<file path="src/rtl/pipe_stage_reg.sv">
// Two-entry skid-buffered pipeline register with flush, bubble insertion and
// saturating flush/stall counters. in_ready is registered to break the out_ready path.
module pipe_stage_reg #(
    parameter int                CTRL_W     = 8,
    parameter int                DATA_W     = 128,
    parameter logic [CTRL_W-1:0] FLUSH_CTRL = '0,
    parameter int                CNT_W      = 16
) (
    input  logic              clk,
    input  logic              rst,
    input  logic              in_valid,
    output logic              in_ready,
    input  logic [CTRL_W-1:0] in_ctrl,
    input  logic [DATA_W-1:0] in_data,
    output logic              out_valid,
    input  logic              out_ready,
    output logic [CTRL_W-1:0] out_ctrl,
    output logic [DATA_W-1:0] out_data,
    input  logic              flush,
    output logic [CNT_W-1:0]  flush_cnt,
    output logic [CNT_W-1:0]  stall_cnt
);

    typedef enum logic [1:0] {
        EMPTY,
        ONE,
        FULL
    } state_t;

    localparam logic [CNT_W-1:0] CNT_ONE = {{(CNT_W-1){1'b0}}, 1'b1};
    localparam logic [CNT_W-1:0] CNT_MAX = '1;

    state_t            state;
    logic [CTRL_W-1:0] skid_ctrl;
    logic [DATA_W-1:0] skid_data;
    logic              in_hs;
    logic              out_hs;

    assign in_hs  = in_valid && in_ready;
    assign out_hs = out_valid && out_ready;

    // MAIN lives directly in the out_* registers; SKID only fills when the
    // consumer stalls in the same cycle a new beat is accepted.
    always_ff @(posedge clk) begin
        if (!rst) begin
            state     <= EMPTY;
            out_valid <= 1'b0;
            in_ready  <= 1'b1;
            out_ctrl  <= FLUSH_CTRL;
            out_data  <= '0;
            skid_ctrl <= '0;
            skid_data <= '0;
        end else if (flush) begin
            state     <= EMPTY;
            out_valid <= 1'b0;
            in_ready  <= 1'b1;
            out_ctrl  <= FLUSH_CTRL;
        end else begin
            case (state)
                EMPTY: begin
                    if (in_hs) begin
                        state     <= ONE;
                        out_valid <= 1'b1;
                        out_ctrl  <= in_ctrl;
                        out_data  <= in_data;
                    end
                end
                ONE: begin
                    if (in_hs && out_hs) begin
                        out_ctrl <= in_ctrl;
                        out_data <= in_data;
                    end else if (in_hs) begin
                        state     <= FULL;
                        in_ready  <= 1'b0;
                        skid_ctrl <= in_ctrl;
                        skid_data <= in_data;
                    end else if (out_hs) begin
                        // Drained: present a bubble, keep the last data word.
                        state     <= EMPTY;
                        out_valid <= 1'b0;
                        out_ctrl  <= FLUSH_CTRL;
                    end
                end
                FULL: begin
                    if (out_hs) begin
                        state    <= ONE;
                        in_ready <= 1'b1;
                        out_ctrl <= skid_ctrl;
                        out_data <= skid_data;
                    end
                end
                default: begin
                    state     <= EMPTY;
                    out_valid <= 1'b0;
                    in_ready  <= 1'b1;
                    out_ctrl  <= FLUSH_CTRL;
                end
            endcase
        end
    end

    // A flush cycle never counts as a stall, even with a stalled beat held.
    always_ff @(posedge clk) begin
        if (!rst) begin
            flush_cnt <= '0;
            stall_cnt <= '0;
        end else begin
            if (flush && flush_cnt != CNT_MAX) begin
                flush_cnt <= flush_cnt + CNT_ONE;
            end
            if (!flush && out_valid && !out_ready && stall_cnt != CNT_MAX) begin
                stall_cnt <= stall_cnt + CNT_ONE;
            end
        end
    end

endmodule
</file>
<file path="config.mk">
export PLATFORM = ihp-sg13g2
export DESIGN_NAME = pipe_stage_reg
export DESIGN_NICKNAME = d
export VERILOG_FILES = /design/src/rtl/pipe_stage_reg.sv
export SDC_FILE = /design/constraint.sdc
export NUM_CORES = 1
export LEC_CHECK = 0
export BUFFER_PORTS_ARGS = -buffer_cell sg13g2_buf_2
export CORE_MARGIN = 18
export CORE_UTILIZATION = 32
export DETAILED_ROUTE_END_ITERATION = 16
export SLEW_MARGIN = 20
export SYNTH_ARGS = -nofsm -noshare
export SYNTH_HDL_FRONTEND = slang
export SYNTH_SLANG_ARGS = --single-unit
</file>
<file path="constraint.sdc">
create_clock -name clk -period 2.25 [get_ports clk]
set_input_delay 0.1125 -clock clk [delete_from_list [all_inputs] [get_ports clk]]
set_output_delay 0.1125 -clock clk [all_outputs]
set_load 0.005 [all_outputs]
</file>
After elaboration in Yosys (flattened, before gate mapping)
Cells that the tools add are included.
{ "op_classes": {"n_addsub": 2, "multipliers": 0, "div": 0, "order_cmp": 0, "eq_ne": 14, "n_shift": 0, "n_mux": 25, "n_bitwise": 5, "n_reduce_logical": 18} }
{ "ops": {"columns": ["operator", "count"], "rows": [
  ["128-bit two-way mux", 3],
  ["128-bit one-hot mux with 3 select lines", 1],
  ["8-bit two-way mux", 5],
  ["16-bit by 1-bit adder with 16-bit output, second input constant", 2],
  ["16-bit inequality test, second input constant", 2],
  ["8-bit one-hot mux with 3 select lines", 1],
  ["4-bit AND reduction", 4],
  ["2-bit inequality test, second input constant", 7],
  ["2-bit two-way mux", 5],
  ["5-bit AND reduction", 2],
  ["3-bit inequality test, second input constant", 3],
  ["1-bit logical AND", 7],
  ["1-bit two-way mux", 7],
  ["1-bit one-hot mux with 3 select lines", 2],
  ["2-bit one-hot mux with 3 select lines", 1],
  ["1-bit NOT", 5],
  ["3-bit nonzero test", 1],
  ["2-bit by 1-bit == test with 1-bit output, second input constant", 1],
  ["2-bit == test, second input constant", 1],
  ["1-bit logical NOT", 2],
  ["2-bit logical NOT", 1],
  ["2-bit OR reduction", 1]
]} }
{ "totals": {"regBits": 308, "latch_bits": 0, "mem_bits_rw": 0, "rom_bits": 0, "inputBits": 141, "out_inout_bits": 170, "wordCells": 73, "memories": 0} }

Logic depth before layout (Yosys ltp)
Gate-level depths: netlist of run 1.
{ "depth": {"depth_word": 5, "mapped_depth": 9, "ltp_nobuf": 4} }

Least setup slack after synthesis of run 1
Ideal clock, no wire load.
{ "synth_timing": {"kind": "register to register", "from": "register in_ready", "to": "register out_data[43]", "setup_ns": 0.138, "arrival_time_ns": 1.051, "required_time_ns": 2.112, "setup_slack_ns": 1.060, "stages_incl_launch_ff": 10, "path_buffers": 5, "period_less_slack_ns": 1.190, "path_cell_list": "dfrbpq_1 > buf_4 > nand3b_1 > buf_2 > a21o_1 > a21o_1 > buf_4 > buf_8 > buf_4 > a221oi_1"} }
{ "synth_via": {"elab_chain_cells": 4, "word_cells_on_any_way": 5, "classes_between": "eq/ne: 2; reduce/logical: 3"} }
{ "synth_lines": {"columns": ["element", "line", "rtl"], "rows": [
  ["start, declared", "12", "output logic in_ready,"],
  ["start signal, assigned", "48", "in_ready <= 1'b1;"],
  ["start signal, assigned", "56", "in_ready <= 1'b1;"],
  ["start signal, assigned", "74", "in_ready <= 1'b0;"],
  ["1-bit logical AND (*)", "39", "assign in_hs = in_valid && in_ready;"],
  ["1-bit logical AND", "69", "if (in_hs && out_hs) begin"],
  ["2-bit inequality test (no line)", null, null],
  ["5-bit AND reduction (no line) (*)", null, null],
  ["end signal, assigned", "65", "out_data <= in_data;"],
  ["end signal, assigned", "71", "out_data <= in_data;"],
  ["end signal, assigned", "89", "out_data <= skid_data;"],
  ["end, declared", "18", "output logic [DATA_W-1:0] out_data,"]
]} }
Mark *: on every way between the ends. The rest lies on a longest branch, timed or not.
A chain may end at the register's enable or synchronous reset.

Worst setup path after layout of run 1
{ "layout_timing": {"from": "register state[1]", "to": "register out_data[27]"} }
{ "layout_via": {"elab_chain_cells": 3, "word_cells_on_any_way": 9, "classes_between": "eq/ne: 5; mux: 1; reduce/logical: 3"} }
{ "layout_lines": {"columns": ["element", "line", "rtl"], "rows": [
  ["start, declared", "33", "state_t state;"],
  ["start signal, assigned", "46", "state <= EMPTY;"],
  ["start signal, assigned", "54", "state <= EMPTY;"],
  ["start signal, assigned", "62", "state <= ONE;"],
  ["2-bit by 1-bit == test with 1-bit output, or another cell as far along", "59", "case (state)"],
  ["2-bit inequality test (no line) or 3-bit nonzero test (tied branches)", null, null],
  ["5-bit AND reduction (no line)", null, null]
]} }
Parallel ways exist; a longest one is shown, timed or not.

==> reports/results.ini, run 1 <==
[floorplan]
fp.coreArea_um2 = 87300
tap_cells = 0
rows = 78
die-height_um = 333
initial_core_util_pct = 32.3
ios = 311
dieWidth_um = 333
die-area_um2 = 111000

[drt]
drc = 0
postRouteAntennaNets = 0
vias = 13433
drtPass1Iterations = 5
drt_iter0_markers = 655
wl_metal3_mm = 27.8
wl_mm = 64.5
wl_metal2_mm = 35.7
vias_per_cell = 5.48
dr_wl_metal4_mm = 1.10
avgRoutedWirePerCell_um = 26.3

[power]
vdd_drop_max_mv = 7.94
power_leakage_nw = 3330
powerDensity_nw_per_um2 = 364

[global_route]
gr-total-overflow = 0
grt_pass1_wl_mm = 97.7
grt_pass1_vias = 13917
grt_start_max_net_pins = 9
grtUsageTotal_pct = 7.44
grt_antenna_before_repair = 0

[clocking]
cts_root_buf = buf_16
htreeDepth = 3
path_clk_slew_ns = 0.02
clock_latency_ns = 0.28
cts_resized = 0
cts_tree = built
cts_hold_repair.buffers = 135
numClockSinks = 308
cts.path.max_buffers = 3
cts_buffers = 48
postCtsSetupBuffers = 0

[timing]
tns_ns = 0
post-route-min-period_ns = 1.72
final.setup_skew_ns = 0.00985
finalHoldViolations = 0
worstMarginPinSlew_ns = 0.389
fmax_ghz = 0.581
final_max_slew_viol_count = 0
drv_fanout = 0
finalSetupViolCount = 0
rsz0062_at_grt = no
post-route-period-util_pct = 76.5
relSlewSlack_pct = 84.5

[synth]
synth_top_area_cell = dfrbpq_1
yosysUniqueCellTypes = 36
syn_area_um2 = 28200
synth_ff_type = dfrbpq_1
synth_cells = 1594
synth.area.top_cells = dfrbpq_1 (54%), mux2_1 (8.7%), a221oi_1 (7.5%)
synth_seq_cells = 308
syn_area_per_cell_um2 = 17.7
synth_top_area_share_pct = 53.6
seq_area_frac_synth_pct = 53.6
synth_warnings = 1

[run_status]
outcome = complete, no violations

[finish]
most-common-layout-cells = buf_2 (319), dfrbpq_1 (308), tiehi (308), buf_1 (185), nand2_1 (162)
utilization_pct = 43.0
drive_gt1_share_pct = 15.6
fill_cells = 5249
syn_to_final_growth_pct = 33.5
nets = 2594
diodes = 0
final_common_cell = buf_2

[placed_design]
hpwl_mm = 50.5
routabilityCongestion = 0.544
port-buffer-count = 310

[setup_path]
cp-end-kind = flip-flop
path_cells = nand3b_1 > a21o_1 > a21o_1 > buf_4 > buf_1 > buf_1 > a221oi_1
crit_fanout = 8
max_stage_delay_ns = 0.27
critPathRequiredTime_ns = 2.37
slowest_stage = nand3b_1
worstSetupPathType = reg2reg
critPathArrivalTime_ns = 1.84
startpoint_type = flip-flop

[run]
maxCapViolCount = 0

[worst_hold_path]
hp-class = in2reg

[final timing paths]
path	startpoint	endpoint	slack [ns]	cells past startpoint
worst min-delay path	rst	stall_cnt[0]$_SDFFE_PN0P_	0.07	3
worst max-delay path	state[1]$_SDFFE_PP0P_	out_data[27]$_SDFFE_PN0P_	0.53	7
worst min register to register	out_data[3]$_SDFFE_PN0P_	out_data[3]$_SDFFE_PN0P_	0.30	2
worst max register to register	state[1]$_SDFFE_PP0P_	out_data[27]$_SDFFE_PN0P_	0.53	7
[per-layer routing]
| layer | global-route usage, % | vias to the layer above | part of all wire [%] |
|---|---|---|---|
| Metal5 | 0 | - | 0.011 |
| Metal4 | 0 | 2 | 1.7 |
| Metal3 | 11.7 | 183 | 43 |
| Metal2 | 18.8 | 6148 | 55 |
| Metal1 | - | 7100 | - |
[registers in the layout (all words and copies together), names as in the netlist]
| register | count |
|---|---|
| out_data | 128 |
| skid_data | 128 |
| flush_cnt | 16 |
| stall_cnt | 16 |
| out_ctrl | 8 |
| skid_ctrl | 8 |
| state | 2 |
| in_ready | 1 |
| out_valid | 1 |
[synth_stat cells (17+ instances only)]
master	instances
dfrbpq_1	308
nand2_1	162
a21oi_1	155
inv_1	149
nor2_1	148
a221oi_1	146
nand2b_1	141
mux2_1	135
buf_1	59
buf_2	53
buf_8	22
o21ai_1	17
[metrics by stage]
step / instance area, um2 / setup slack [ns] / hold WS (ns) / total power, W / cells
finish: 37600 / 0.528 / 0.0668 / 0.0137 / 2453
global route: 37600 / 0.345 / 0.00560 / 0.0141 / 2453
CTS: 37600 / 0.466 / 0.00244 / 0.0138 / 2452
detailed placement: 33100 / 0.507 / 0.293 / 0.00874 / 2267
global placement: 33100 / 0.606 / 0.289 / 0.00873 / 2267
floorplan: 30400 / 1.06 / 0.218 / 0.00833 / 1901
[cell type report]
type / instances / area (um2) / share of cell area, %
tie cells: 308 / 2240 / 5.95
repair buffers: 646 / 6560 / 17.5
clock buffers: 49 / 2220 / 5.91
inverters: 149 / 811 / 2.16
multi-input cells: 992 / 10700 / 28.3
flip-flops and latches: 308 / 15100 / 40.1
clock inverters: 1 / 10.9 / 0.0290
[cells by family after synthesis]
family	Yosys count	synth area share [%]
other cells	1	0.0258
mux	135	8.70
flops	308	53.6
buf+inv	293	8.58
compound gates	324	13.3
xor+xnor	3	0.155
simple gates	530	15.6
[power breakdown]
part / internal (W) / switching (W)
Clock: 0.00317 / 0.00167
Sequential: 0.00769 / 0.0000927
Combinational: 0.000517 / 0.000524
Total: 0.0114 / 0.00229
[worst max-delay path: cells and delay by family, from the launching register on]
kind	cells	cell delay (ns)
compound gates	3	0.57
flops	1	0.24
simple gates	1	0.27
buf+inv	3	0.47
Note: power is estimated with default switching activity, not from simulation.
==> run 2, diff against run 1 <==
Clock period 2.25 ns to 1.7 ns, I/O delays scaled along.
==> reports/results.ini, run 2 (same netlist as run 1, synthesis figures left out) <==
[run_status]
outcome = complete, no violations

[global_route]
grtUsageTotal_pct = 7.44
gr-total-overflow = 0
grt_antenna_before_repair = 0
grt_start_max_net_pins = 9
grt_pass1_vias = 14034
grt_pass1_wl_mm = 98.0

[clocking]
htreeDepth = 3
cts_root_buf = buf_16
cts_buffers = 48
cts_tree = built
path_clk_slew_ns = 0.02
postCtsSetupBuffers = 0
numClockSinks = 308
cts.path.max_buffers = 3
clock_latency_ns = 0.27

[timing]
finalHoldViolations = 0
final_max_slew_viol_count = 0
fin_ws_ns = 0.130
finalSetupViolCount = 0
rsz0062_at_grt = no
worstMarginPinSlew_ns = 0.353
fmax_ghz = 0.637
drv_fanout = 0
post-route-period-util_pct = 92.3
post-route-min-period_ns = 1.57
relSlewSlack_pct = 85.9
tns_ns = 0
final.setup_skew_ns = 0.00518

[placed_design]
post-place-ws_ns = 0.0832
hpwl_mm = 50.1
place_area_um2 = 33500
routabilityCongestion = 0.546
dp_cells = 2297
port-buffer-count = 310

[drt]
postRouteAntennaNets = 0
drtPass1Iterations = 4
vias = 13405
drc = 0
avgRoutedWirePerCell_um = 25.9
drt_iter0_markers = 697
vias_per_cell = 5.40
wl_mm = 64.3

[power]
powerDensity_nw_per_um2 = 478
power_switching_share_pct = 16.8
combPwrFrac_pct = 7.8
power_switching_w = 0.00304
internal_power_w = 0.0151
p_clk_share_pct = 35.4
vdd_drop_max_mv = 10.1
power.total_w = 0.0181
power_leakage_nw = 3310
p_seq_share_pct = 56.8

[finish]
final_common_cell = buf_2
nets = 2625
most-common-layout-cells = buf_2 (334), dfrbpq_1 (308), tiehi (308), buf_1 (190), nand2_1 (162)
fin_area_um2 = 38000
reg_top3 = out_data (128), skid_data (128)
diodes = 0
instances_no_fill = 2484
drive_gt1_share_pct = 16.5
syn_to_final_growth_pct = 34.8

[floorplan]
die-height_um = 333
initial_core_util_pct = 32.3
fp.coreArea_um2 = 87300
tap_cells = 0
ios = 311
dieWidth_um = 333
die-area_um2 = 111000
rows = 78

[run]
maxCapViolCount = 0

[worst_hold_path]
hp-class = in2reg

[setup_path]
worstSetupPathType = reg2reg
critPathArrivalTime_ns = 1.71
cp-end-kind = flip-flop
crit_fanout = 8
critPathRequiredTime_ns = 1.84
startpoint_type = flip-flop

## run 2: changes by cell type in the layout (fill, tap and decap cells not counted)
cell,before,now
buf_2,319,334
buf_1,185,190
buf_4,4,9
buf_8,2,7
a21o_1,4,3
a21o_2,0,1
dlygate4sd3_1,136,137
## run 2: repair_timing
action	in CTS	in global routing
endpoints found under the setup margin	0	3
hold endpoints to repair	139	0
hold buffers	137	0
gates resized for setup	0	2
## run 2: power by group through the flow
| stage | clock network (W) | logic, W | registers (W) |
|---|---|---|---|
| 6_report | 0.00642 | 0.00141 | 0.0103 |
| 5_1_grt | 0.00678 | 0.00157 | 0.0103 |
| 4_1_cts | 0.00651 | 0.00141 | 0.0103 |
| 3_5_place_dp | 0 | 0.00121 | 0.0104 |
| 3_3_place_gp | 0 | 0.00119 | 0.0104 |
| 2_1_floorplan | 0 | 0.000677 | 0.0103 |
## run 2: layout make-up
class,instances,area [um2]
Clock inverter,1,10.9
Timing Repair Buffer,677,6940
Fill cell,5242,49400
Multi-Input combinational cell,992,10700
Sequential cell,308,15100
Clock buffer,49,2220
Tie cell,308,2240
Inverter,149,811
## run 2: path summary, 6_finish.rpt
check / from / endpoint / slack [ns] / cells after the start
worst max-delay path: state[1]$_SDFFE_PP0P_ / skid_data[37]$_SDFFE_PN0P_ / 0.13 / 8
worst min-delay path: in_valid / in_ready$_SDFFE_PP1P_ / 0.16 / 4
worst max register to register: state[1]$_SDFFE_PP0P_ / skid_data[37]$_SDFFE_PN0P_ / 0.13 / 8
worst min register to register: skid_ctrl[0]$_SDFFE_PN0P_ / out_ctrl[0]$_SDFFE_PP0P_ / 0.30 / 2
## run 2: worst max-delay path, cell delays in order, from the launching register on
cell and delay [ns]:
dfrbpq_1 0.24, nand3b_1 0.22, nor4_2 0.15, buf_2 0.18, buf_4 0.12, buf_1 0.17
buf_1 0.19, nand2_1 0.09, a21oi_1 0.08
## run 2: per-stage QoR
step / hold slack [ns] / util [%]
2_1_floorplan: 0.191 / -
3_3_place_gp: 0.265 / 38.3
3_5_place_dp: 0.267 / 38.4
4_1_cts: 0.109 / 43.5
5_1_grt: 0.115 / 43.5
6_report: 0.155 / 43.5
## run 2: layer usage
metal / GRT usage (%) / part of all wire, % / wire (um) / vias up
Metal2: 18.9 / 55 / 35500 / 6063
Metal4: 0.0956 / 1.8 / 1160 / 0
Metal3: 11.6 / 43 / 27600 / 166
Metal5: 0 / 0 / 0 / -
Metal1: - / - / - / 7176
==> run 3, diff against run 2 <==
Settings changed: CORE_MARGIN 18 to not set, REMOVE_ABC_BUFFERS set to 1.
==> reports/results.ini, run 3 (same netlist as run 1, synthesis figures left out) <==
[run_status]
outcome = complete, no violations

[floorplan]
dieWidth_um = 332
fp.coreArea_um2 = 87300
die-area_um2 = 110000
ios = 311
rows = 78
initial_core_util_pct = 32.3
die-height_um = 332
tap_cells = 0

[drt]
avgRoutedWirePerCell_um = 26.5
vias_per_cell = 5.43
drt_iter0_markers = 588
drtPass1Iterations = 4
wl_metal3_mm = 31.1
vias = 13393
dr_wl_metal4_mm = 1.01
drc = 0
wl_mm = 65.5
postRouteAntennaNets = 0
wl_metal2_mm = 33.4

[placed_design]
dp_cells = 2279
hpwl_mm = 51.5
port-buffer-count = 310
routabilityCongestion = 0.568
post-place-ws_ns = 0.0404

[clocking]
cts_tree = built
htreeDepth = 3
cts.path.max_buffers = 3
cts_root_buf = buf_16
numClockSinks = 308
path_clk_slew_ns = 0.03
clock_latency_ns = 0.28
cts_buffers = 48

[power]
power_switching_w = 0.00304
powerDensity_nw_per_um2 = 480
p_clk_share_pct = 35.4
power_switching_share_pct = 16.8
p_seq_share_pct = 56.9
power_leakage_nw = 3340
internal_power_w = 0.0151
vdd_drop_max_mv = 12.1
combPwrFrac_pct = 7.7

[finish]
most-common-layout-cells = buf_2 (332), dfrbpq_1 (308), tiehi (308), buf_1 (180), nand2_1 (162)
nets = 2609
drive_gt1_share_pct = 16.3
final_common_cell = buf_2
instances_no_fill = 2468
diodes = 0
reg_top3 = out_data (128), skid_data (128)
syn_to_final_growth_pct = 34.1

[setup_path]
cp-startpoint = state[1]$_SDFFE_PP0P_
startpoint_type = flip-flop
worstSetupPathType = reg2reg
slowest_stage = dfrbpq_1
cp-end-kind = flip-flop
critPathRequiredTime_ns = 1.83
reg2reg_to = out_data[121]$_SDFFE_PN0P_
critPathArrivalTime_ns = 1.68
path_cells = nand3b_1 > buf_4 > a21o_1 > a21o_1 > buf_4 > buf_1 > buf_1 > a221oi_1
cp_top_family = buffers and inverters
max_stage_delay_ns = 0.25
crit_fanout = 8
worst-path-buf-inv = 4
r2r.worst_path.cells = 8
regToRegStartpoint = state[1]$_SDFFE_PP0P_
reg2reg_slack_ns = 0.15

[worst_hold_path]
hold-path-cell-count = 4
min-delay-start = out_ready
hp-class = in2reg
hold_end = out_valid$_SDFFE_PP0P_

[timing]
final.setup_skew_ns = 0.00827
final_max_slew_viol_count = 0
relSlewSlack_pct = 86.1
post-route-min-period_ns = 1.55
fin_hold_ws_ns = 0.128
fin_ws_ns = 0.145
worstMarginPinSlew_ns = 0.349
finalHoldViolations = 0
fmax_ghz = 0.643
drv_fanout = 0
post-route-period-util_pct = 91.5
finalSetupViolCount = 0

[global_route]
grt_antenna_before_repair = 1
grtUsageTotal_pct = 7.60
metal3_usage_pct = 13.0
grt_start_max_net_pins = 9
use_metal2_pct = 17.7
metal4_usage_pct = 0.123
gr-total-overflow = 0
grt-busiest-layer = Metal2
grt_pass1_wl_mm = 99.7
grt_pass1_vias = 14101

[run]
maxCapViolCount = 0

==> run 3: cell count changes in the layout (fill, tap and decap cells not counted), sizes merged <==
cell	change
buf	-16
==> run 3: how the worst max path moves through the flow <==
stage / to / cells after the start
2_1_floorplan: skid_ctrl[0]$_SDFFE_PN0P_ / 4
3_3_place_gp: out_data[53]$_SDFFE_PN0P_ / 6
3_5_place_dp: out_data[97]$_SDFFE_PN0P_ / 6
4_1_cts: out_data[53]$_SDFFE_PN0P_ / 6
5_1_grt: skid_data[57]$_SDFFE_PN0P_ / 10
6_report: out_data[121]$_SDFFE_PN0P_ / 8
==> run 3: cell type report <==
class	count	area, um2
clock inverters	1	10.9
tie cells	308	2240
clock buffers	49	2220
flip-flops and latches	308	15100
multi-input cells	992	10700
inverters	149	811
repair buffers	661	6750
fillers	5176	49500
==> run 3: what timing repair did <==
item	in CTS	in global routing
hold buffers	137	0
setup buffers	0	2
gates resized for setup	0	1
hold endpoints to repair	138	0
endpoints found under the setup margin	0	94
==> run 3: metrics by stage <==
step                TNS (ns)  total power, W  utilization [%]  cell area, um2
floorplan            -838.23          0.0110                -           28800
global placement           0          0.0116             38.1           33300
detailed placement         0          0.0116             38.1           33300
CTS                        0          0.0182             43.2           37700
global route         -0.0124          0.0187             43.3           37800
finish                     0          0.0181             43.3           37800
==> run 3: worst register-to-register path: stages, from the launching register on <==
cell and delay [ns]:
dfrbpq_1 0.25, nand3b_1 0.14, buf_4 0.11, a21o_1 0.12, a21o_1 0.13, buf_4 0.11, buf_1 0.17, buf_1 0.19
a221oi_1 0.19
==> run 3: metal layers <==
metal | vias up | share of wire, %
Metal1 | 7121 | -
Metal2 | 6067 | 51
Metal3 | 203 | 47
Metal4 | 2 | 1.5
Metal5 | - | 0.032
==> run 3: power groups by stage <==
stage | Sequential, W | Combinational [W] | Clock, W
finish | 0.0103 | 0.00140 | 0.00641
global placement | 0.0104 | 0.00116 | 0
floorplan | 0.0104 | 0.000673 | 0
CTS | 0.0103 | 0.00139 | 0.00651
detailed placement | 0.0104 | 0.00119 | 0
global route | 0.0103 | 0.00154 | 0.00677
